File: src/rtl/adler32_engine.sv
// Streaming Adler-32 engine: length-prefixed byte stream in, {B,A} checksum out.
// Latency 1 clock after the last byte; no backpressure, one byte per data_start strobe.
module adler32_engine (
  input  logic        clock,
  input  logic        rst_n,
  input  logic        size_valid,
  input  logic [31:0] size,
  input  logic        data_start,
  input  logic [7:0]  data,
  output logic        checksum_valid,
  output logic [31:0] checksum
);

  localparam logic [0:0]  IDLE = 1'b0;
  localparam logic [0:0]  BUSY = 1'b1;
  localparam logic [16:0] MOD  = 17'd65521;

  logic [0:0]  state;
  logic [15:0] a_q;
  logic [15:0] b_q;
  logic [31:0] remaining;

  logic [15:0] a_base;
  logic [15:0] b_base;
  logic [16:0] a_sum;
  logic [16:0] a_red;
  logic [15:0] a_next;
  logic [16:0] b_sum;
  logic [16:0] b_red;
  logic [15:0] b_next;

  // A new message seeds the accumulators, so a byte arriving with size_valid
  // is folded into the fresh A=1/B=0 state rather than the old message.
  always_comb begin
    a_base = size_valid ? 16'd1 : a_q;
    b_base = size_valid ? 16'd0 : b_q;
    a_sum  = {1'b0, a_base} + {9'd0, data};
    a_red  = a_sum - MOD;
    a_next = (a_sum >= MOD) ? a_red[15:0] : a_sum[15:0];
    b_sum  = {1'b0, b_base} + {1'b0, a_next};
    b_red  = b_sum - MOD;
    b_next = (b_sum >= MOD) ? b_red[15:0] : b_sum[15:0];
  end

  always_ff @(posedge clock) begin
    if (!rst_n) begin
      state          <= IDLE;
      a_q            <= 16'd1;
      b_q            <= 16'd0;
      remaining      <= 32'd0;
      checksum_valid <= 1'b0;
      checksum       <= 32'h0;
    end else begin
      checksum_valid <= 1'b0;
      if (size_valid) begin
        if (size == 32'd0) begin
          // Empty message: checksum of nothing is A=1, B=0; any byte is ignored.
          state          <= IDLE;
          a_q            <= 16'd1;
          b_q            <= 16'd0;
          remaining      <= 32'd0;
          checksum_valid <= 1'b1;
          checksum       <= 32'h0000_0001;
        end else if (data_start) begin
          a_q <= a_next;
          b_q <= b_next;
          if (size == 32'd1) begin
            state          <= IDLE;
            remaining      <= 32'd0;
            checksum_valid <= 1'b1;
            checksum       <= {b_next, a_next};
          end else begin
            state     <= BUSY;
            remaining <= size - 32'd1;
          end
        end else begin
          state     <= BUSY;
          a_q       <= 16'd1;
          b_q       <= 16'd0;
          remaining <= size;
        end
      end else if (state == BUSY && data_start) begin
        a_q       <= a_next;
        b_q       <= b_next;
        remaining <= remaining - 32'd1;
        if (remaining == 32'd1) begin
          state          <= IDLE;
          checksum_valid <= 1'b1;
          checksum       <= {b_next, a_next};
        end
      end
    end
  end

endmodule

File: config.mk
export PLATFORM = ihp-sg13g2
export DESIGN_NAME = adler32_engine
export DESIGN_NICKNAME = d
export VERILOG_FILES = /design/src/rtl/adler32_engine.sv
export SDC_FILE = /design/constraint.sdc
export NUM_CORES = 1
export LEC_CHECK = 0
export BUFFER_PORTS_ARGS = -buffer_cell sg13g2_buf_2
export CAP_MARGIN = 10
export CORE_ASPECT_RATIO = 0.5
export CORE_MARGIN = 20
export CORE_UTILIZATION = 40
export CTS_CLUSTER_SIZE = 4
export DETAILED_ROUTE_END_ITERATION = 10
export HOLD_SLACK_MARGIN = 0.12
export PLACE_DENSITY = 0.68
export RECOVER_POWER = 50
export SLEW_MARGIN = 20
export SYNTH_ARGS = -nofsm -noshare
export SYNTH_HDL_FRONTEND = slang
export SYNTH_SLANG_ARGS = --single-unit
File: constraint.sdc
create_clock -name clock -period 10.4 [get_ports clock]
set_clock_uncertainty 0.1 [all_clocks]
set_input_delay 2.08 -clock clock [delete_from_list [all_inputs] [get_ports clock]]
set_output_delay 2.08 -clock clock [all_outputs]
set_load 0.01 [all_outputs]
File: ihp-sg13g2_excerpts/config.mk
# From ihp-sg13g2/config.mk (excerpt)
# A value set with ?= is a default, which the design's own settings replace.
export DONT_USE_CELLS += \
sg13g2_lgcp_1 \
sg13g2_sighold \
sg13g2_slgcp_1 \
sg13g2_dfrbp_2
export IO_PLACER_V ?= Metal2
export IO_PLACER_H ?= Metal3
export CORE_MARGIN ?= 17.5
export PLACE_DENSITY ?= 0.65
export MIN_ROUTING_LAYER    ?= Metal2
export MAX_ROUTING_LAYER    ?= Metal5
File: ihp-sg13g2_excerpts/tech.lef
# From ihp-sg13g2/lef/sg13g2_tech.lef (excerpt)
LAYER Metal1
  TYPE ROUTING ;
  DIRECTION HORIZONTAL ;
  PITCH 0.42 ;
  WIDTH 0.16 ;
END Metal1
LAYER Metal2
  TYPE ROUTING ;
  DIRECTION VERTICAL ;
  PITCH 0.48 ;
  WIDTH 0.20 ;
END Metal2
LAYER Metal3
  TYPE ROUTING ;
  DIRECTION HORIZONTAL ;
  PITCH 0.42 ;
  WIDTH 0.20 ;
END Metal3
LAYER Metal4
  TYPE ROUTING ;
  DIRECTION VERTICAL ;
  PITCH 0.48 ;
  WIDTH 0.20 ;
END Metal4
LAYER Metal5
  TYPE ROUTING ;
  DIRECTION HORIZONTAL ;
  PITCH 0.42 ;
  WIDTH 0.20 ;
END Metal5
# From ihp-sg13g2/lef/sg13g2_stdcell.lef (excerpt)
SITE CoreSite
  CLASS CORE ;
  SIZE 0.48 BY 3.78 ;
END CoreSite
File: ihp-sg13g2_excerpts/setRC.tcl
# From ihp-sg13g2/setRC.tcl (excerpt)
# Resistance in kohm and capacitance in pF, per um of wire. Final timing uses extracted values instead.
set_layer_rc -layer Metal2 -resistance 2.53519E-03 -capacitance 1.69121E-04
set_layer_rc -layer Metal3 -resistance 1.54329E-03 -capacitance 1.82832E-04
set_layer_rc -layer Metal4 -resistance 6.31424E-04 -capacitance 1.66454E-04
set_layer_rc -layer Metal5 -resistance 6.84051E-04 -capacitance 8.57431E-05
set_wire_rc -signal -resistance 2.07259E-03 -capacitance 1.73072E-04
set_wire_rc -clock -resistance 2.48603E-03 -capacitance 1.44812E-04
File: ihp-sg13g2_excerpts/cells.lib
/* Parts of the Liberty data used for synthesis and timing (excerpt, values as in the source). It
   holds, for a selection of cell families, the type with the most instances after synthesis (run
   1). Some cells of the worst setup path after synthesis (run 1) are included. Delay tables are
   given for some arcs of that path. Of an arc's conditions, only those that set its delay on the
   path are kept. The other tables are samples, cut to their first index points. Everything else is
   left out. */
/* ihp-sg13g2/lib/sg13g2_stdcell_typ_1p20V_25C.lib */
library (sg13g2_stdcell_typ_1p20V_25C) {
  delay_model : table_lookup;
  capacitive_load_unit (1,pf);
  leakage_power_unit : "1pW";
  time_unit : "1ns";
  voltage_unit : "1V";
  nom_temperature : 25;
  nom_voltage : 1.2;
  operating_conditions (sg13g2_stdcell_typ_1p20V_25C) {
    process : 1;
    temperature : 25;
    voltage : 1.2;
  }
  power_lut_template (POWER_7x7ds1) {
    variable_1 : input_transition_time;
    variable_2 : total_output_net_capacitance;
  }
  lu_table_template (TIMING_DELAY_7x7ds1) {
    variable_1 : input_net_transition;
    variable_2 : total_output_net_capacitance;
  }
  power_lut_template (passive_POWER_7x1ds1) {
    variable_1 : input_transition_time;
  }
  cell (sg13g2_a21oi_1) {
    area : 9.072;
    cell_leakage_power : 114.477;
    pin (Y) {
      direction : "output";
      function : "!((A1*A2)+B1)";
    }
    pin (A1) {
      direction : "input";
      capacitance : 0.00301392;
    }
    pin (A2) {
      direction : "input";
      capacitance : 0.00304949;
    }
    pin (B1) {
      direction : "input";
      capacitance : 0.00287829;
    }
  }
  cell (sg13g2_a221oi_1) {
    area : 14.5152;
    pin (Y) {
      direction : "output";
      function : "!((A1*A2)+(B1*B2)+C1)";
      timing () {
        related_pin : "B2";
        timing_sense : negative_unate;
        timing_type : combinational;
        when : "(A1 * !A2 * B1 * !C1)";
        cell_rise (TIMING_DELAY_7x7ds1) {
          index_1 ("0.0186, 0.0966, 0.174, 0.3294, 0.6408, 1.263, 2.5074");
          index_2 ("0.001, 0.0234, 0.039, 0.0648, 0.108, 0.18, 0.3");
          values ( \
            "0.107336, 0.3069, 0.444153, 0.670791, 1.05023, 1.68157, 2.73412", \
            "0.136267, 0.33759, 0.475176, 0.70241, 1.08132, 1.71433, 2.76564", \
            "0.157489, 0.364341, 0.502094, 0.729024, 1.10886, 1.74051, 2.79396", \
            "0.190059, 0.415989, 0.55627, 0.784059, 1.16386, 1.79589, 2.8489", \
            "0.23475, 0.5061, 0.657984, 0.894278, 1.27707, 1.90975, 2.9628", \
            "0.292029, 0.639331, 0.81966, 1.08393, 1.48967, 2.13348, 3.18669", \
            "0.375875, 0.83052, 1.06028, 1.38107, 1.84952, 2.54799, 3.6347" \
          );
        }
      }
    }
    pin (A1) {
      direction : "input";
      capacitance : 0.00296655;
    }
    pin (A2) {
      direction : "input";
      capacitance : 0.00300247;
    }
    pin (B1) {
      direction : "input";
      capacitance : 0.00292453;
    }
    pin (B2) {
      direction : "input";
      capacitance : 0.00302059;
    }
    pin (C1) {
      direction : "input";
      capacitance : 0.0028559;
    }
  }
  cell (sg13g2_buf_2) {
    area : 9.072;
    pin (X) {
      direction : "output";
      function : "A";
      timing () {
        related_pin : "A";
        timing_sense : positive_unate;
        timing_type : combinational;
        cell_fall (TIMING_DELAY_7x7ds1) {
          index_1 ("0.0186, 0.0966, 0.174, 0.3294, 0.6408, 1.263, 2.5074");
          index_2 ("0.001, 0.0468, 0.078, 0.1296, 0.216, 0.36, 0.6");
          values ( \
            "0.0610477, 0.122568, 0.157706, 0.215185, 0.311077, 0.470558, 0.736255", \
            "0.0973287, 0.160149, 0.195372, 0.252816, 0.348678, 0.508213, 0.773823", \
            "0.121182, 0.185907, 0.221283, 0.278717, 0.374545, 0.533945, 0.799671", \
            "0.154834, 0.224317, 0.259635, 0.317004, 0.4127, 0.572011, 0.837483", \
            "0.200369, 0.278554, 0.314848, 0.371552, 0.466412, 0.625818, 0.890958", \
            "0.25536, 0.348347, 0.386094, 0.442896, 0.537948, 0.696205, 0.961124", \
            "0.323575, 0.436744, 0.478766, 0.539276, 0.635419, 0.794093, 1.05872" \
          );
        }
      }
    }
    pin (A) {
      direction : "input";
      capacitance : 0.00261926;
    }
  }
  cell (sg13g2_dfrbpq_1) {
    area : 48.9888;
    cell_leakage_power : 510.516;
    pin (Q) {
      direction : "output";
      function : "IQ";
    }
    pin (CLK) {
      direction : "input";
      capacitance : 0.00276968;
      internal_power () {
        rise_power (passive_POWER_7x1ds1) {
          index_1 ("0.0186, 0.0966, 0.174");
          values ( \
            "0.0110468, 0.0106605, 0.0106869" \
          );
        }
      }
    }
    pin (D) {
      direction : "input";
      capacitance : 0.00141962;
    }
    pin (RESET_B) {
      direction : "input";
      capacitance : 0.00508666;
    }
    ff (IQ,IQN) {
      clear : "RESET_B'";
      clocked_on : "CLK";
      next_state : "D";
    }
  }
  cell (sg13g2_nand2_1) {
    area : 7.2576;
    cell_leakage_power : 81.2456;
    pin (Y) {
      direction : "output";
      function : "!(A*B)";
    }
    pin (A) {
      direction : "input";
      capacitance : 0.00288593;
    }
    pin (B) {
      direction : "input";
      capacitance : 0.00297812;
    }
  }
  cell (sg13g2_nor2_1) {
    area : 7.2576;
    cell_leakage_power : 82.9235;
    pin (Y) {
      direction : "output";
      function : "!(A+B)";
    }
    pin (A) {
      direction : "input";
      capacitance : 0.00304068;
    }
    pin (B) {
      direction : "input";
      capacitance : 0.00291906;
    }
  }
  cell (sg13g2_o21ai_1) {
    area : 9.072;
    cell_leakage_power : 126.64;
    pin (Y) {
      direction : "output";
      function : "!((A1+A2)*B1)";
      internal_power () {
        related_pin : "B1";
        rise_power (POWER_7x7ds1) {
          index_1 ("0.0186, 0.0966, 0.174");
          index_2 ("0.001, 0.0234, 0.039");
          values ( \
            "0.00172614, 0.00224959, 0.00224182", \
            "0.00156982, 0.00200902, 0.00204874", \
            "0.00172095, 0.00186158, 0.00200056" \
          );
        }
      }
    }
    pin (A1) {
      direction : "input";
      capacitance : 0.00337155;
    }
    pin (A2) {
      direction : "input";
      capacitance : 0.0033406;
    }
    pin (B1) {
      direction : "input";
      capacitance : 0.00320963;
    }
  }
}
; Cells and area after synthesis (run 1), for the excerpt's cell types
[synth_cell_usage]
columns = cell_type, count, area_um2
row1 = o21ai_1, 155, 1406.2
row2 = nand2_1, 141, 1023.3
row3 = nor2_1, 140, 1016.1
row4 = a21oi_1, 118, 1070.5
row5 = dfrbpq_1, 98, 4800.9
row6 = a221oi_1, 30, 435.5
row7 = buf_2, 14, 127.0
row8 = other types (32), 656, 6839.3
row9 = total, 1352, 16718.8

; Slew, load and delay along the worst setup path after synthesis (run 1)
; No wires, ideal clock.
[synth_path_start]
kind = in2reg
input_arrival_ns = 2.0800
[synth_path_arcs]
columns = cell_type, pins, edges, in_slew_ns, load_pF, arc_delay_ns
row1 = buf_2, A->X, fall->fall, 0.0000, 0.0234, 0.0823
row2 = buf_2, A->X, fall->fall, 0.0477, 0.0316, 0.1160
row3 = nor4_1, B->Y, fall->rise, 0.0605, 0.0029, 0.1475
row4 = a221oi_1, C1->Y, rise->fall, 0.1176, 0.0036, 0.0629
row5 = buf_4, A->X, fall->fall, 0.0756, 0.0251, 0.1067
row6 = o21ai_1, A1->Y, fall->rise, 0.0356, 0.0103, 0.1387
row7 = xor2_1, B->X, rise->fall, 0.1378, 0.0177, 0.1661
row8 = nor4_2, B->Y, fall->rise, 0.1349, 0.0196, 0.2532
row9 = and4_1, B->X, rise->rise, 0.2271, 0.0027, 0.1994
row10 = buf_2, A->X, rise->rise, 0.0414, 0.0174, 0.0922
row11 = nor2_2, A->Y, rise->fall, 0.0476, 0.0058, 0.0402
row12 = a221oi_1, B2->Y, fall->rise, 0.0258, 0.0091, 0.1823
row13 = (+2 left out), -, -, -, -, -
row14 = a21oi_2, A2->Y, rise->fall, 0.0238, 0.0112, 0.0645
row15 = a221oi_1, B2->Y, fall->rise, 0.0714, 0.0126, 0.2307
row16 = o21ai_1, A1->Y, rise->fall, 0.2253, 0.0036, 0.1112
row17 = buf_4, A->X, fall->fall, 0.0651, 0.0183, 0.0968
row18 = xnor2_1, B->Y, fall->rise, 0.0304, 0.0131, 0.1240
row19 = mux2_1, S->X, rise->fall, 0.1469, 0.0030, 0.1918
row20 = a21oi_1, A1->Y, fall->rise, 0.0369, 0.0039, 0.0700
row21 = buf_4, A->X, rise->rise, 0.0651, 0.0352, 0.1239
row22 = mux2_1, S->X, rise->fall, 0.0530, 0.0058, 0.1673
row23 = nor3_2, B->Y, fall->rise, 0.0437, 0.0109, 0.1172
row24 = xor2_1, B->X, rise->fall, 0.1080, 0.0030, 0.0808
row25 = a221oi_1, A2->Y, fall->rise, 0.0630, 0.0014, 0.1395
[synth_path_end]
arrival_time_ns = 5.4234
t_required_ns = 10.1609
setup_slack_ns = 4.7374

==> metrics.txt, run 1 <==
# TYPE chip_impl_metric gauge
chip_impl_metric{name="final_hold_slack",unit="ns"} 0.192
chip_impl_metric{name="maxSlewViolCount",unit=""} 0
chip_impl_metric{name="mappedNetlistArea",unit="um2"} 16700
chip_impl_metric{name="p_int",unit="uW"} 826
chip_impl_metric{name="syn_avg_cell_area",unit="um2"} 12.4
chip_impl_metric{name="routabilityCongestion",unit=""} 0.552
chip_impl_metric{name="dieArea",unit="um2"} 60700
chip_impl_metric{name="max_freq",unit="GHz"} 0.137
chip_impl_metric{name="synth_seq_area_share",unit=""} 0.287
chip_impl_metric{name="postSynthCellCount",unit=""} 1352
chip_impl_metric{name="final_core_utilization",unit=""} 0.456
chip_impl_info{name="worstSetupStartpointType",value="primary input"} 1
chip_impl_metric{name="worst_slew_margin_rel",unit=""} 0.788
chip_impl_metric{name="wire_length_of_the_first_global_routing_pass",unit="mm"} 66.2
chip_impl_metric{name="vias",unit=""} 10100
chip_impl_metric{name="power.clock.fraction",unit=""} 0.342
chip_impl_metric{name="io_buffer_count",unit=""} 76
chip_impl_metric{name="worst_setup_hold_path_clk_slew",unit="ns"} 0.03
chip_impl_metric{name="combinationalPowerShare",unit=""} 0.165
chip_impl_metric{name="drv_cap",unit=""} 0
chip_impl_metric{name="placement_rows",unit=""} 37
chip_impl_metric{name="clock_sink_count",unit=""} 98
chip_impl_metric{name="holdPathStages",unit=""} 2
chip_impl_metric{name="p_switching",unit="uW"} 258
chip_impl_metric{name="grt-ovfl-total",unit=""} 0
chip_impl_metric{name="h_tree_depth",unit=""} 4
chip_impl_metric{name="cts.repair.resized",unit=""} 0
chip_impl_metric{name="drt_first_pass_iters",unit=""} 5
chip_impl_metric{name="arrival",unit="ns"} 7.26
chip_impl_info{name="whs_endpoint",value="checksum[26]"} 1
chip_impl_metric{name="clk_path_buf_depth",unit=""} 2
chip_impl_metric{name="placedCellCount",unit=""} 1489
chip_impl_metric{name="post_drt_via_cell_ratio",unit=""} 6.66
chip_impl_info{name="slowest_cell_on_crit_path",value="sg13g2_nor4_1"} 1
chip_impl_info{name="worstHoldPathType",value="register to register"} 1
chip_impl_metric{name="summed_negative_setup_slack_over_all_endpoints",unit="ns"} 0
chip_impl_metric{name="core_area",unit="um2"} 40400
chip_impl_metric{name="grt_start_max_net_pins",unit=""} 17
chip_impl_metric{name="power_per_cell_area",unit="nW/um2"} 58.9
chip_impl_info{name="synth_ff_type",value="sg13g2_dfrbpq_1"} 1
chip_impl_metric{name="min_period_over_period",unit=""} 0.700
chip_impl_info{name="critPathCaptureType",value="register"} 1
chip_impl_metric{name="power.total",unit="uW"} 1090
chip_impl_metric{name="antenna_found_initial",unit=""} 0
chip_impl_metric{name="reg2reg_setup_slack",unit="ns"} 4.92
chip_impl_metric{name="tap_cell_count",unit=""} 0
chip_impl_metric{name="yosysUniqueCellTypes",unit=""} 39
chip_impl_metric{name="grt_pass1_vias",unit=""} 9953
chip_impl_info{name="worst_r2r_startpoint",value="a_q[0]"} 1
chip_impl_metric{name="yosys_register_bits",unit=""} 98
chip_impl_metric{name="clk-insertion-delay-late",unit="ns"} 0.22
chip_impl_info{name="highest-signal-layer",value="Metal5"} 1
chip_impl_info{name="kind_of_critical_path",value="primary input to register"} 1
chip_impl_info{name="crit_path_frequent_cell",value="sg13g2_buf_1"} 1
chip_impl_info{name="critical_path.top_delay_family",value="simple AND/OR/NAND/NOR gates"} 1
chip_impl_metric{name="areaGrowthSynthToFinish",unit="%"} 10.3
chip_impl_info{name="violations_in_the_final_reports",value="max-fanout violations"} 1
chip_impl_metric{name="tightestPinTransition",unit="ns"} 0.531
chip_impl_metric{name="remaining_drc_errors",unit=""} 0
chip_impl_metric{name="share_seq_of_total_power",unit=""} 0.494
chip_impl_metric{name="n_antenna_cell",unit=""} 0
chip_impl_metric{name="cts_hold_repair.buffers",unit=""} 0
chip_impl_metric{name="reg2regPathDepth",unit=""} 24
chip_impl_metric{name="power.static_leakage",unit="uW"} 1.43
chip_impl_metric{name="cts_setup_buffers",unit=""} 0
chip_impl_metric{name="synthesis.yosys.warnings",unit=""} 1
chip_impl_metric{name="dr.first_iter.drc_count",unit=""} 609
chip_impl_metric{name="switching_power_share_of_the_total",unit=""} 0.238
chip_impl_metric{name="grt_util_all_layers",unit=""} 0.0901
chip_impl_metric{name="worstPathMaxFanout",unit=""} 8
chip_impl_info{name="run_status",value="finished with violations"} 1
chip_impl_metric{name="post_route_cells_drive_above_1_share",unit=""} 0.0461
chip_impl_info{name="root_driver",value="sg13g2_buf_16"} 1
chip_impl_info{name="cts_tree",value="built"} 1
chip_impl_metric{name="place.detailed.hpwl",unit="mm"} 33.6
chip_impl_metric{name="finalNonFillerCells",unit=""} 1520
chip_impl_metric{name="drv_fanout",unit=""} 1
chip_impl_metric{name="final_setup_violation_count",unit=""} 0
chip_impl_metric{name="timing.final.hold_violations",unit=""} 0
chip_impl_metric{name="worst_path_largest_cell_delay",unit="ns"} 0.48
chip_impl_metric{name="buf_inv_on_cp",unit=""} 6
chip_impl_info{name="min-delay-start",value="checksum[26]"} 1
chip_impl_metric{name="nNetsFinal",unit=""} 1552
chip_impl_metric{name="routed-wl-metal3",unit="mm"} 19.4
chip_impl_metric{name="metal4WireLength",unit="mm"} 1.84
chip_impl_metric{name="period_needed",unit="ns"} 7.28
chip_impl_metric{name="tritoncts.num_buffers",unit=""} 17
chip_impl_metric{name="horizontal_die_dimension",unit="um"} 329
chip_impl_metric{name="die_height",unit="um"} 185
chip_impl_metric{name="detail_route.wl_per_cell",unit="um"} 27.6
chip_impl_metric{name="detail-route-antenna-nets",unit=""} 0
chip_impl_info{name="r2r_path_end",value="b_q[8]"} 1
chip_impl_metric{name="wl",unit="mm"} 41.9
chip_impl_metric{name="initial_core_utilization",unit=""} 0.414
chip_impl_metric{name="worst-endpoint-required",unit="ns"} 10.38
chip_impl_metric{name="worst_ir_drop_vdd",unit="mV"} 1.98
chip_impl_metric{name="wl_metal2",unit="mm"} 20.7
chip_impl_info{name="rsz0062_at_grt",value="no"} 1
chip_impl_metric{name="ioPinCount",unit=""} 77
-- worst max path at each step --
stage / start / to / slack [ns] / cells past startpoint
finish: size_valid / b_q[8] / 3.12 / 25
global route: size_valid / b_q[12] / 2.72 / 25
CTS: size_valid / b_q[7] / 3.53 / 25
detailed placement: size_valid / b_q[7] / 3.32 / 25
global placement: size_valid / b_q[11] / 3.38 / 26
floorplan: size_valid / b_q[7] / 4.74 / 26
-- area by class of cell --
class,instances,area (um2)
fill,2562,22000
multi-input combinational,1082,10600
sequential,98,4800
timing repair buffer,159,1230
clock buffer,17,771
tie,98,711
inverter,52,283
clock inverter,14,76.2
-- per-layer routing --
metal,vias to the layer above,track usage
Metal5,-,0
Metal4,10,0.00193
Metal3,369,0.149
Metal2,4764,0.217
Metal1,4982,-
-- state kept, by name (all words and copies together), names as in the netlist --
register,count
a_q,16
remaining,32
checksum_valid,1
b_q,16
checksum,32
state,1
-- power groups by stage --
stage / logic, uW / clock network, uW / registers [uW]
floorplan: 134 / 0 / 533
global placement: 169 / 0 / 539
detailed placement: 173 / 0 / 540
CTS: 174 / 373 / 535
global route: 196 / 388 / 537
finish: 179 / 371 / 536
-- stage by stage --
stage	cell area, um2	setup slack (ns)
finish	18400	3.12
global route	18400	2.72
global placement	17700	3.38
CTS	18500	3.53
floorplan	17400	4.74
detailed placement	17700	3.32
-- cell usage after synthesis, types with 15 or more instances --
cell type,instances,area (um2)
sg13g2_or2_1,15,136
sg13g2_xnor2_1,56,813
sg13g2_a221oi_1,30,435
sg13g2_inv_1,51,278
sg13g2_a21o_1,18,229
sg13g2_nor4_1,27,294
sg13g2_nor3_1,62,562
sg13g2_dfrbpq_1,98,4800
sg13g2_a22oi_1,25,271
sg13g2_nor2b_1,25,227
sg13g2_nand2_1,141,1020
sg13g2_a21oi_1,118,1070
sg13g2_or3_1,15,191
sg13g2_o21ai_1,155,1410
sg13g2_and2_1,51,463
sg13g2_nand2b_1,32,290
sg13g2_xor2_1,30,435
sg13g2_nand3_1,60,544
sg13g2_nand4_1,19,207
sg13g2_nor2_1,140,1020
sg13g2_buf_1,92,668
-- cell usage in the layout (no fill, tap or decap), types with 60 or more instances in the layout --
cell type / synthesis / routed
sg13g2_o21ai_1: 155 / 155
sg13g2_nand2_1: 141 / 141
sg13g2_nor2_1: 140 / 140
sg13g2_a21oi_1: 118 / 119
sg13g2_buf_1: 92 / 119
sg13g2_dfrbpq_1: 98 / 98
sg13g2_tiehi: 1 / 98
sg13g2_inv_1: 51 / 66
sg13g2_nor3_1: 62 / 62
sg13g2_nand3_1: 60 / 60
-- cell families (layout without fill, tap and decap cells) --
group / after synthesis / in the layout / share of synthesized area
mux: 14 / 14 / 0.0164
xor+xnor: 86 / 86 / 0.0747
compound gates: 351 / 351 / 0.208
flops: 98 / 98 / 0.287
simple gates: 631 / 631 / 0.334
other cells: 1 / 98 / 0.000434
buf+inv: 171 / 242 / 0.0791
-- worst register-to-register path, delay by kind of cell (launching register included) --
| family | cells | stage delay, ns |
|---|---|---|
| simple gates | 11 | 2.37 |
| compound gates | 6 | 1.15 |
| buf+inv | 4 | 0.77 |
| xor+xnor | 3 | 0.62 |
| flops | 1 | 0.31 |
No activity file was read; power rests on OpenSTA's default activity.
==> inputs of run 2 (changes only) <==
==> constraint.sdc (replaced) <==
create_clock -name clock -period 6.7 [get_ports clock]
set_clock_uncertainty 0.1 [all_clocks]
set_input_delay 1.34 -clock clock [delete_from_list [all_inputs] [get_ports clock]]
set_output_delay 1.34 -clock clock [all_outputs]
set_load 0.01 [all_outputs]
==> metrics.txt, run 2 (synthesis results as in run 1) <==
# TYPE chip_impl_metric gauge
chip_impl_metric{name="final_setup_violation_count",unit=""} 0
chip_impl_info{name="setup.worst_path.start",value="size_valid"} 1
chip_impl_metric{name="h_tree_depth",unit=""} 4
chip_impl_metric{name="dr.first_iter.drc_count",unit=""} 617
chip_impl_info{name="rsz0062_at_grt",value="no"} 1
chip_impl_info{name="critPathCaptureType",value="register"} 1
chip_impl_metric{name="drt_first_pass_iters",unit=""} 5
chip_impl_metric{name="vias",unit=""} 10100
chip_impl_info{name="run_status",value="finished with violations"} 1
chip_impl_metric{name="reg2reg_setup_slack",unit="ns"} 1.47
chip_impl_metric{name="routabilityCongestion",unit=""} 0.546
chip_impl_metric{name="grt_util_all_layers",unit=""} 0.0887
chip_impl_metric{name="core_area",unit="um2"} 40400
chip_impl_metric{name="io_buffer_count",unit=""} 76
chip_impl_metric{name="multi_input_comb_area",unit="um2"} 10600
chip_impl_metric{name="power.static_leakage",unit="uW"} 1.43
chip_impl_metric{name="detail_route.wl_per_cell",unit="um"} 27.2
chip_impl_metric{name="clk_path_buf_depth",unit=""} 2
chip_impl_metric{name="final_hold_slack",unit="ns"} 0.191
chip_impl_info{name="violations_in_the_final_reports",value="max-fanout violations"} 1
chip_impl_metric{name="min_period_over_period",unit=""} 0.933
chip_impl_metric{name="place.detailed.hpwl",unit="mm"} 33.4
chip_impl_metric{name="clock_sink_count",unit=""} 98
chip_impl_metric{name="grt_pass1_vias",unit=""} 9854
chip_impl_metric{name="die_height",unit="um"} 185
chip_impl_metric{name="wire_length_of_the_first_global_routing_pass",unit="mm"} 64.5
chip_impl_metric{name="summed_negative_setup_slack_over_all_endpoints",unit="ns"} 0
chip_impl_metric{name="post_route_cells_drive_above_1_share",unit=""} 0.0479
chip_impl_metric{name="cts_setup_buffers",unit=""} 0
chip_impl_metric{name="timing.final.hold_violations",unit=""} 0
chip_impl_metric{name="drv_cap",unit=""} 0
chip_impl_info{name="biggestRegsByFlops",value="checksum: 32 flops, remaining: 32 flops"} 1
chip_impl_metric{name="maxSlewViolCount",unit=""} 0
chip_impl_metric{name="grt-ovfl-total",unit=""} 0
chip_impl_metric{name="grt_start_max_net_pins",unit=""} 17
chip_impl_metric{name="areaGrowthSynthToFinish",unit="%"} 10.5
chip_impl_metric{name="remaining_drc_errors",unit=""} 0
chip_impl_metric{name="period_needed",unit="ns"} 6.25
chip_impl_metric{name="worstPathMaxFanout",unit=""} 8
chip_impl_info{name="worstSetupStartpointType",value="primary input"} 1
chip_impl_metric{name="tightestPinTransition",unit="ns"} 0.544
chip_impl_metric{name="clk-insertion-delay-late",unit="ns"} 0.22
chip_impl_info{name="final_cell_mix",value="155 x sg13g2_o21ai_1, 141 x sg13g2_nand2_1, 140 x sg13g2_nor2_1"} 1
chip_impl_metric{name="nNetsFinal",unit=""} 1555
chip_impl_metric{name="worst_setup_hold_path_clk_slew",unit="ns"} 0.03
chip_impl_metric{name="n_antenna_cell",unit=""} 0
chip_impl_info{name="cts_tree",value="built"} 1
chip_impl_metric{name="drv_fanout",unit=""} 1
chip_impl_metric{name="layout_setup_ws",unit="ns"} 0.452
chip_impl_metric{name="tap_cell_count",unit=""} 0
chip_impl_metric{name="initial_core_utilization",unit=""} 0.414
chip_impl_metric{name="max_freq",unit="GHz"} 0.160
chip_impl_info{name="r2r_path_end",value="b_q[8]"} 1
chip_impl_metric{name="seq_area",unit="um2"} 4800
chip_impl_metric{name="arrival",unit="ns"} 6.23
chip_impl_metric{name="worst_ir_drop_vdd",unit="mV"} 1.55
chip_impl_info{name="worst_r2r_startpoint",value="a_q[0]"} 1
chip_impl_info{name="endpoint",value="b_q[8]"} 1
chip_impl_metric{name="placement_rows",unit=""} 37
chip_impl_metric{name="dieArea",unit="um2"} 60700
chip_impl_metric{name="wl",unit="mm"} 41.5
chip_impl_metric{name="cts_hold_repair.buffers",unit=""} 0
chip_impl_info{name="mostFrequentLayoutCell",value="sg13g2_o21ai_1"} 1
chip_impl_info{name="kind_of_critical_path",value="primary input to register"} 1
chip_impl_metric{name="reg2regPathDepth",unit=""} 24
chip_impl_metric{name="tritoncts.num_buffers",unit=""} 17
chip_impl_metric{name="horizontal_die_dimension",unit="um"} 329
chip_impl_info{name="worstHoldPathType",value="register to register"} 1
chip_impl_metric{name="place_worst_setup_slack",unit="ns"} 0.490
chip_impl_metric{name="fillcell_total",unit=""} 2538
chip_impl_metric{name="cts.repair.resized",unit=""} 0
chip_impl_metric{name="antenna_found_initial",unit=""} 0
chip_impl_metric{name="post_drt_via_cell_ratio",unit=""} 6.62
chip_impl_metric{name="power_per_cell_area",unit="nW/um2"} 91.2
chip_impl_metric{name="worst_slew_margin_rel",unit=""} 0.783
chip_impl_metric{name="detail-route-antenna-nets",unit=""} 0
chip_impl_metric{name="ioPinCount",unit=""} 77
chip_impl_info{name="root_driver",value="sg13g2_buf_16"} 1
chip_impl_metric{name="worst-endpoint-required",unit="ns"} 6.69
==> run 2: changes by cell type in the layout (fill, tap and decap cells not counted), sizes merged <==
cell / delta
buf: +3
==> run 2: per-layer routing <==
| metal | wire (um) | up-vias | track usage |
|---|---|---|---|
| Metal1 | - | 4984 | - |
| Metal2 | 20200 | 4703 | 0.212 |
| Metal3 | 19000 | 382 | 0.146 |
| Metal4 | 2240 | 9 | 0.00429 |
| Metal5 | 53 | - | 0 |
==> run 2: worst min-delay path by stage <==
stage | from | to | slack, ns | depth (start not counted)
floorplan | remaining[15] | remaining[15] | 0.17 | 2
global placement | checksum[27] | checksum[27] | 0.18 | 2
detailed placement | checksum[27] | checksum[27] | 0.19 | 2
CTS | remaining[15] | remaining[15] | 0.20 | 2
global route | remaining[15] | remaining[15] | 0.21 | 2
finish | checksum[26] | checksum[26] | 0.19 | 2
==> run 2: critical path: stages <==
cell             delay, ns
sg13g2_buf_1          0.11
sg13g2_buf_1          0.18
sg13g2_nand2b_1       0.12
sg13g2_a221oi_1       0.08
sg13g2_a221oi_1       0.23
sg13g2_buf_1          0.23
sg13g2_o21ai_1        0.09
sg13g2_and2_1         0.12
sg13g2_a221oi_1       0.41
sg13g2_nand3_1        0.38
sg13g2_buf_1          0.22
sg13g2_buf_1          0.17
sg13g2_nand2_1        0.19
sg13g2_nor3_1         0.11
sg13g2_nor2_1         0.16
sg13g2_nand3_1        0.11
sg13g2_o21ai_1        0.33
sg13g2_xor2_1         0.23
sg13g2_nor4_2         0.22
sg13g2_and4_1         0.21
sg13g2_a21oi_1        0.16
sg13g2_buf_1          0.19
sg13g2_nor3_1         0.20
sg13g2_xor2_1         0.19
sg13g2_nand2b_1       0.12
sg13g2_a221oi_1       0.12
==> run 2: power by group <==
part           internal [uW]  switching (uW)
sequential               816            15.3
clock                    373             203
combinational           93.8             182
total                   1280             401
==> run 2: cell type report <==
cell class / instances / share of cell area
tie: 98 / 0.0385
inverter: 52 / 0.0154
sequential: 98 / 0.260
multi-input combinational: 1082 / 0.573
timing repair buffer: 162 / 0.0675
clock inverter: 14 / 0.00412
clock buffer: 17 / 0.0417
==> run 2: stage by stage <==
| step | std cells | utilization | total power, uW | instance area [um2] |
|---|---|---|---|---|
| 3_5_place_dp | 1492 | 0.438 | 1100 | 17700 |
| 3_3_place_gp | 1492 | 0.438 | 1100 | 17700 |
| 4_1_cts | 1523 | 0.459 | 1680 | 18500 |
| 5_1_grt | 1523 | 0.457 | 1740 | 18500 |
| 2_1_floorplan | 1449 | - | 1040 | 17400 |
| 6_report | 1523 | 0.457 | 1680 | 18500 |
==> inputs of run 3 (changes only) <==
--- a/config.mk
+++ b/config.mk
@@ -12,6 +12,7 @@
 export CORE_UTILIZATION = 40
 export CTS_CLUSTER_SIZE = 4
 export DETAILED_ROUTE_END_ITERATION = 10
+export GPL_TIMING_DRIVEN = 0
 export HOLD_SLACK_MARGIN = 0.12
 export PLACE_DENSITY = 0.68
 export RECOVER_POWER = 50
==> metrics.txt, run 3 (synthesis results as in run 1) <==
# TYPE chip_impl_metric gauge
chip_impl_info{name="run_status",value="finished with violations"} 1
chip_impl_info{name="violations_in_the_final_reports",value="max-fanout violations"} 1
chip_impl_info{name="rsz0062_at_grt",value="no"} 1
chip_impl_info{name="critPathCaptureType",value="register"} 1
chip_impl_metric{name="remaining_drc_errors",unit=""} 0
chip_impl_metric{name="post_route_cells_drive_above_1_share",unit=""} 0.0573
chip_impl_metric{name="horizontal_die_dimension",unit="um"} 329
chip_impl_metric{name="routabilityCongestion",unit=""} 0.521
chip_impl_metric{name="nNetsFinal",unit=""} 1655
chip_impl_metric{name="fillcell_total",unit=""} 2499
chip_impl_metric{name="detail-route-antenna-nets",unit=""} 0
chip_impl_metric{name="worstPathMaxFanout",unit=""} 8
chip_impl_info{name="biggestRegsByFlops",value="checksum: 32 flops, remaining: 32 flops"} 1
chip_impl_metric{name="worst_path_largest_cell_delay",unit="ns"} 0.36
chip_impl_metric{name="place_worst_setup_slack",unit="ns"} -0.0384
chip_impl_metric{name="tightestPinTransition",unit="ns"} 0.524
chip_impl_metric{name="power.total",unit="uW"} 1720
chip_impl_metric{name="layout_setup_ws",unit="ns"} 0.367
chip_impl_metric{name="max_freq",unit="GHz"} 0.158
chip_impl_info{name="final_cell_mix",value="201 x sg13g2_buf_1, 155 x sg13g2_o21ai_1, 141 x sg13g2_nand2_1"} 1
chip_impl_metric{name="arrival",unit="ns"} 6.31
chip_impl_metric{name="grt_start_max_net_pins",unit=""} 17
chip_impl_metric{name="areaGrowthSynthToFinish",unit="%"} 15.8
chip_impl_metric{name="timing.final.hold_violations",unit=""} 0
chip_impl_metric{name="clock_sink_count",unit=""} 98
chip_impl_metric{name="power_per_cell_area",unit="nW/um2"} 88.8
chip_impl_metric{name="drv_fanout",unit=""} 1
chip_impl_metric{name="detail_route.wl_per_cell",unit="um"} 29.3
chip_impl_metric{name="placedCellCount",unit=""} 1585
chip_impl_metric{name="grt-ovfl-total",unit=""} 0
chip_impl_metric{name="worst-endpoint-required",unit="ns"} 6.68
chip_impl_metric{name="n_antenna_cell",unit=""} 0
chip_impl_metric{name="final_setup_violation_count",unit=""} 0
chip_impl_metric{name="maxSlewViolCount",unit=""} 0
chip_impl_metric{name="worst_ir_drop_vdd",unit="mV"} 2.00
chip_impl_metric{name="post_drt_via_cell_ratio",unit=""} 6.66
chip_impl_metric{name="initial_core_utilization",unit=""} 0.414
chip_impl_metric{name="min_period_over_period",unit=""} 0.945
chip_impl_metric{name="antenna_found_initial",unit=""} 0
chip_impl_metric{name="io_buffer_count",unit=""} 70
chip_impl_metric{name="ioPinCount",unit=""} 77
chip_impl_info{name="worstSetupStartpointType",value="primary input"} 1
chip_impl_metric{name="drv_cap",unit=""} 0
chip_impl_metric{name="grt_util_all_layers",unit=""} 0.102
chip_impl_metric{name="finalNonFillerCells",unit=""} 1623
chip_impl_metric{name="vias",unit=""} 10800
chip_impl_metric{name="clk-insertion-delay-late",unit="ns"} 0.22
chip_impl_metric{name="cts_hold_repair.buffers",unit=""} 0
chip_impl_info{name="mostFrequentLayoutCell",value="sg13g2_buf_1"} 1
chip_impl_metric{name="wire_length_of_the_first_global_routing_pass",unit="mm"} 72.3
chip_impl_metric{name="tritoncts.num_buffers",unit=""} 17
chip_impl_info{name="cts_tree",value="built"} 1
chip_impl_info{name="critical_path.top_delay_family",value="buffers and inverters"} 1
chip_impl_info{name="crit_path_frequent_cell",value="sg13g2_buf_1"} 1
chip_impl_metric{name="clk_path_buf_depth",unit=""} 2
chip_impl_metric{name="h_tree_depth",unit=""} 4
chip_impl_metric{name="dieArea",unit="um2"} 60700
chip_impl_metric{name="grt_pass1_vias",unit=""} 10400
chip_impl_metric{name="worst_slew_margin_rel",unit=""} 0.791
chip_impl_metric{name="tap_cell_count",unit=""} 0
chip_impl_info{name="kind_of_critical_path",value="primary input to register"} 1
chip_impl_metric{name="dr.first_iter.drc_count",unit=""} 772
chip_impl_metric{name="worst_setup_hold_path_clk_slew",unit="ns"} 0.03
chip_impl_metric{name="power.static_leakage",unit="uW"} 1.39
chip_impl_metric{name="drt_first_pass_iters",unit=""} 4
chip_impl_metric{name="place.detailed.hpwl",unit="mm"} 38.8
chip_impl_info{name="slowest_cell_on_crit_path",value="sg13g2_a221oi_1"} 1
chip_impl_metric{name="placement_rows",unit=""} 37
chip_impl_info{name="root_driver",value="sg13g2_buf_16"} 1
chip_impl_info{name="worstHoldPathType",value="register to register"} 1
chip_impl_metric{name="final_core_utilization",unit=""} 0.479
chip_impl_metric{name="period_needed",unit="ns"} 6.33
chip_impl_metric{name="die_height",unit="um"} 185
chip_impl_metric{name="wl",unit="mm"} 47.6
chip_impl_metric{name="core_area",unit="um2"} 40400
chip_impl_metric{name="buf_inv_on_cp",unit=""} 12
run 3: changes by cell type in the layout (fill, tap and decap cells not counted), sizes merged:
cell,before,now
buf,179,279
run 3: report_power, final:
part	internal (uW)	switching, uW
combinational	110	209
sequential	816	8.31
clock	373	203
run 3: worst paths after layout:
path | startpoint | endpoint | slack [ns] | cells after the start
worst max register to register | a_q[1] | b_q[5] | 1.43 | 30
worst min register to register | checksum[27] | checksum[27] | 0.19 | 2
worst max-delay path | size_valid | b_q[5] | 0.37 | 30
worst min-delay path | checksum[27] | checksum[27] | 0.19 | 2
run 3: layout make-up:
type / count / area, um2 / area share
Tie cell: 98 / 711 / 0.0367
Clock buffer: 17 / 771 / 0.0398
Buffer: 119 / 1030 / 0.0529
Timing Repair Buffer: 143 / 1110 / 0.0572
Multi-Input combinational cell: 1082 / 10600 / 0.547
Sequential cell: 98 / 4800 / 0.248
Clock inverter: 14 / 76.2 / 0.00394
Inverter: 52 / 283 / 0.0146
run 3: timing repair:
item / CTS / global route
gates resized for setup: 0 / 1
setup buffers: 0 / 7
setup endpoints to repair: 0 / 26
run 3: worst reg2reg max path, delay by kind of cell, from the launching register on:
kind            cells  stage delay (ns)
compound gates      8             1.39
xor+xnor            2             0.50
buf+inv            11             1.59
flops               1             0.18
simple gates        9             1.38
run 3: per-layer routing:
| metal | wire (um) | part of all wire | global-route usage |
|---|---|---|---|
| Metal5 | 48 | 0.0010 | 0 |
| Metal4 | 3670 | 0.077 | 0.00643 |
| Metal3 | 21700 | 0.46 | 0.167 |
| Metal2 | 22200 | 0.47 | 0.243 |
run 3: stage by stage:
step | TNS (ns) | hold WS, ns | area, um2
global placement | 0 | 0.182 | 18100
finish | 0 | 0.189 | 19400
detailed placement | -0.0734 | 0.185 | 18500
CTS | 0 | 0.192 | 19400
global route | 0 | 0.210 | 19400
floorplan | 0 | 0.168 | 17400
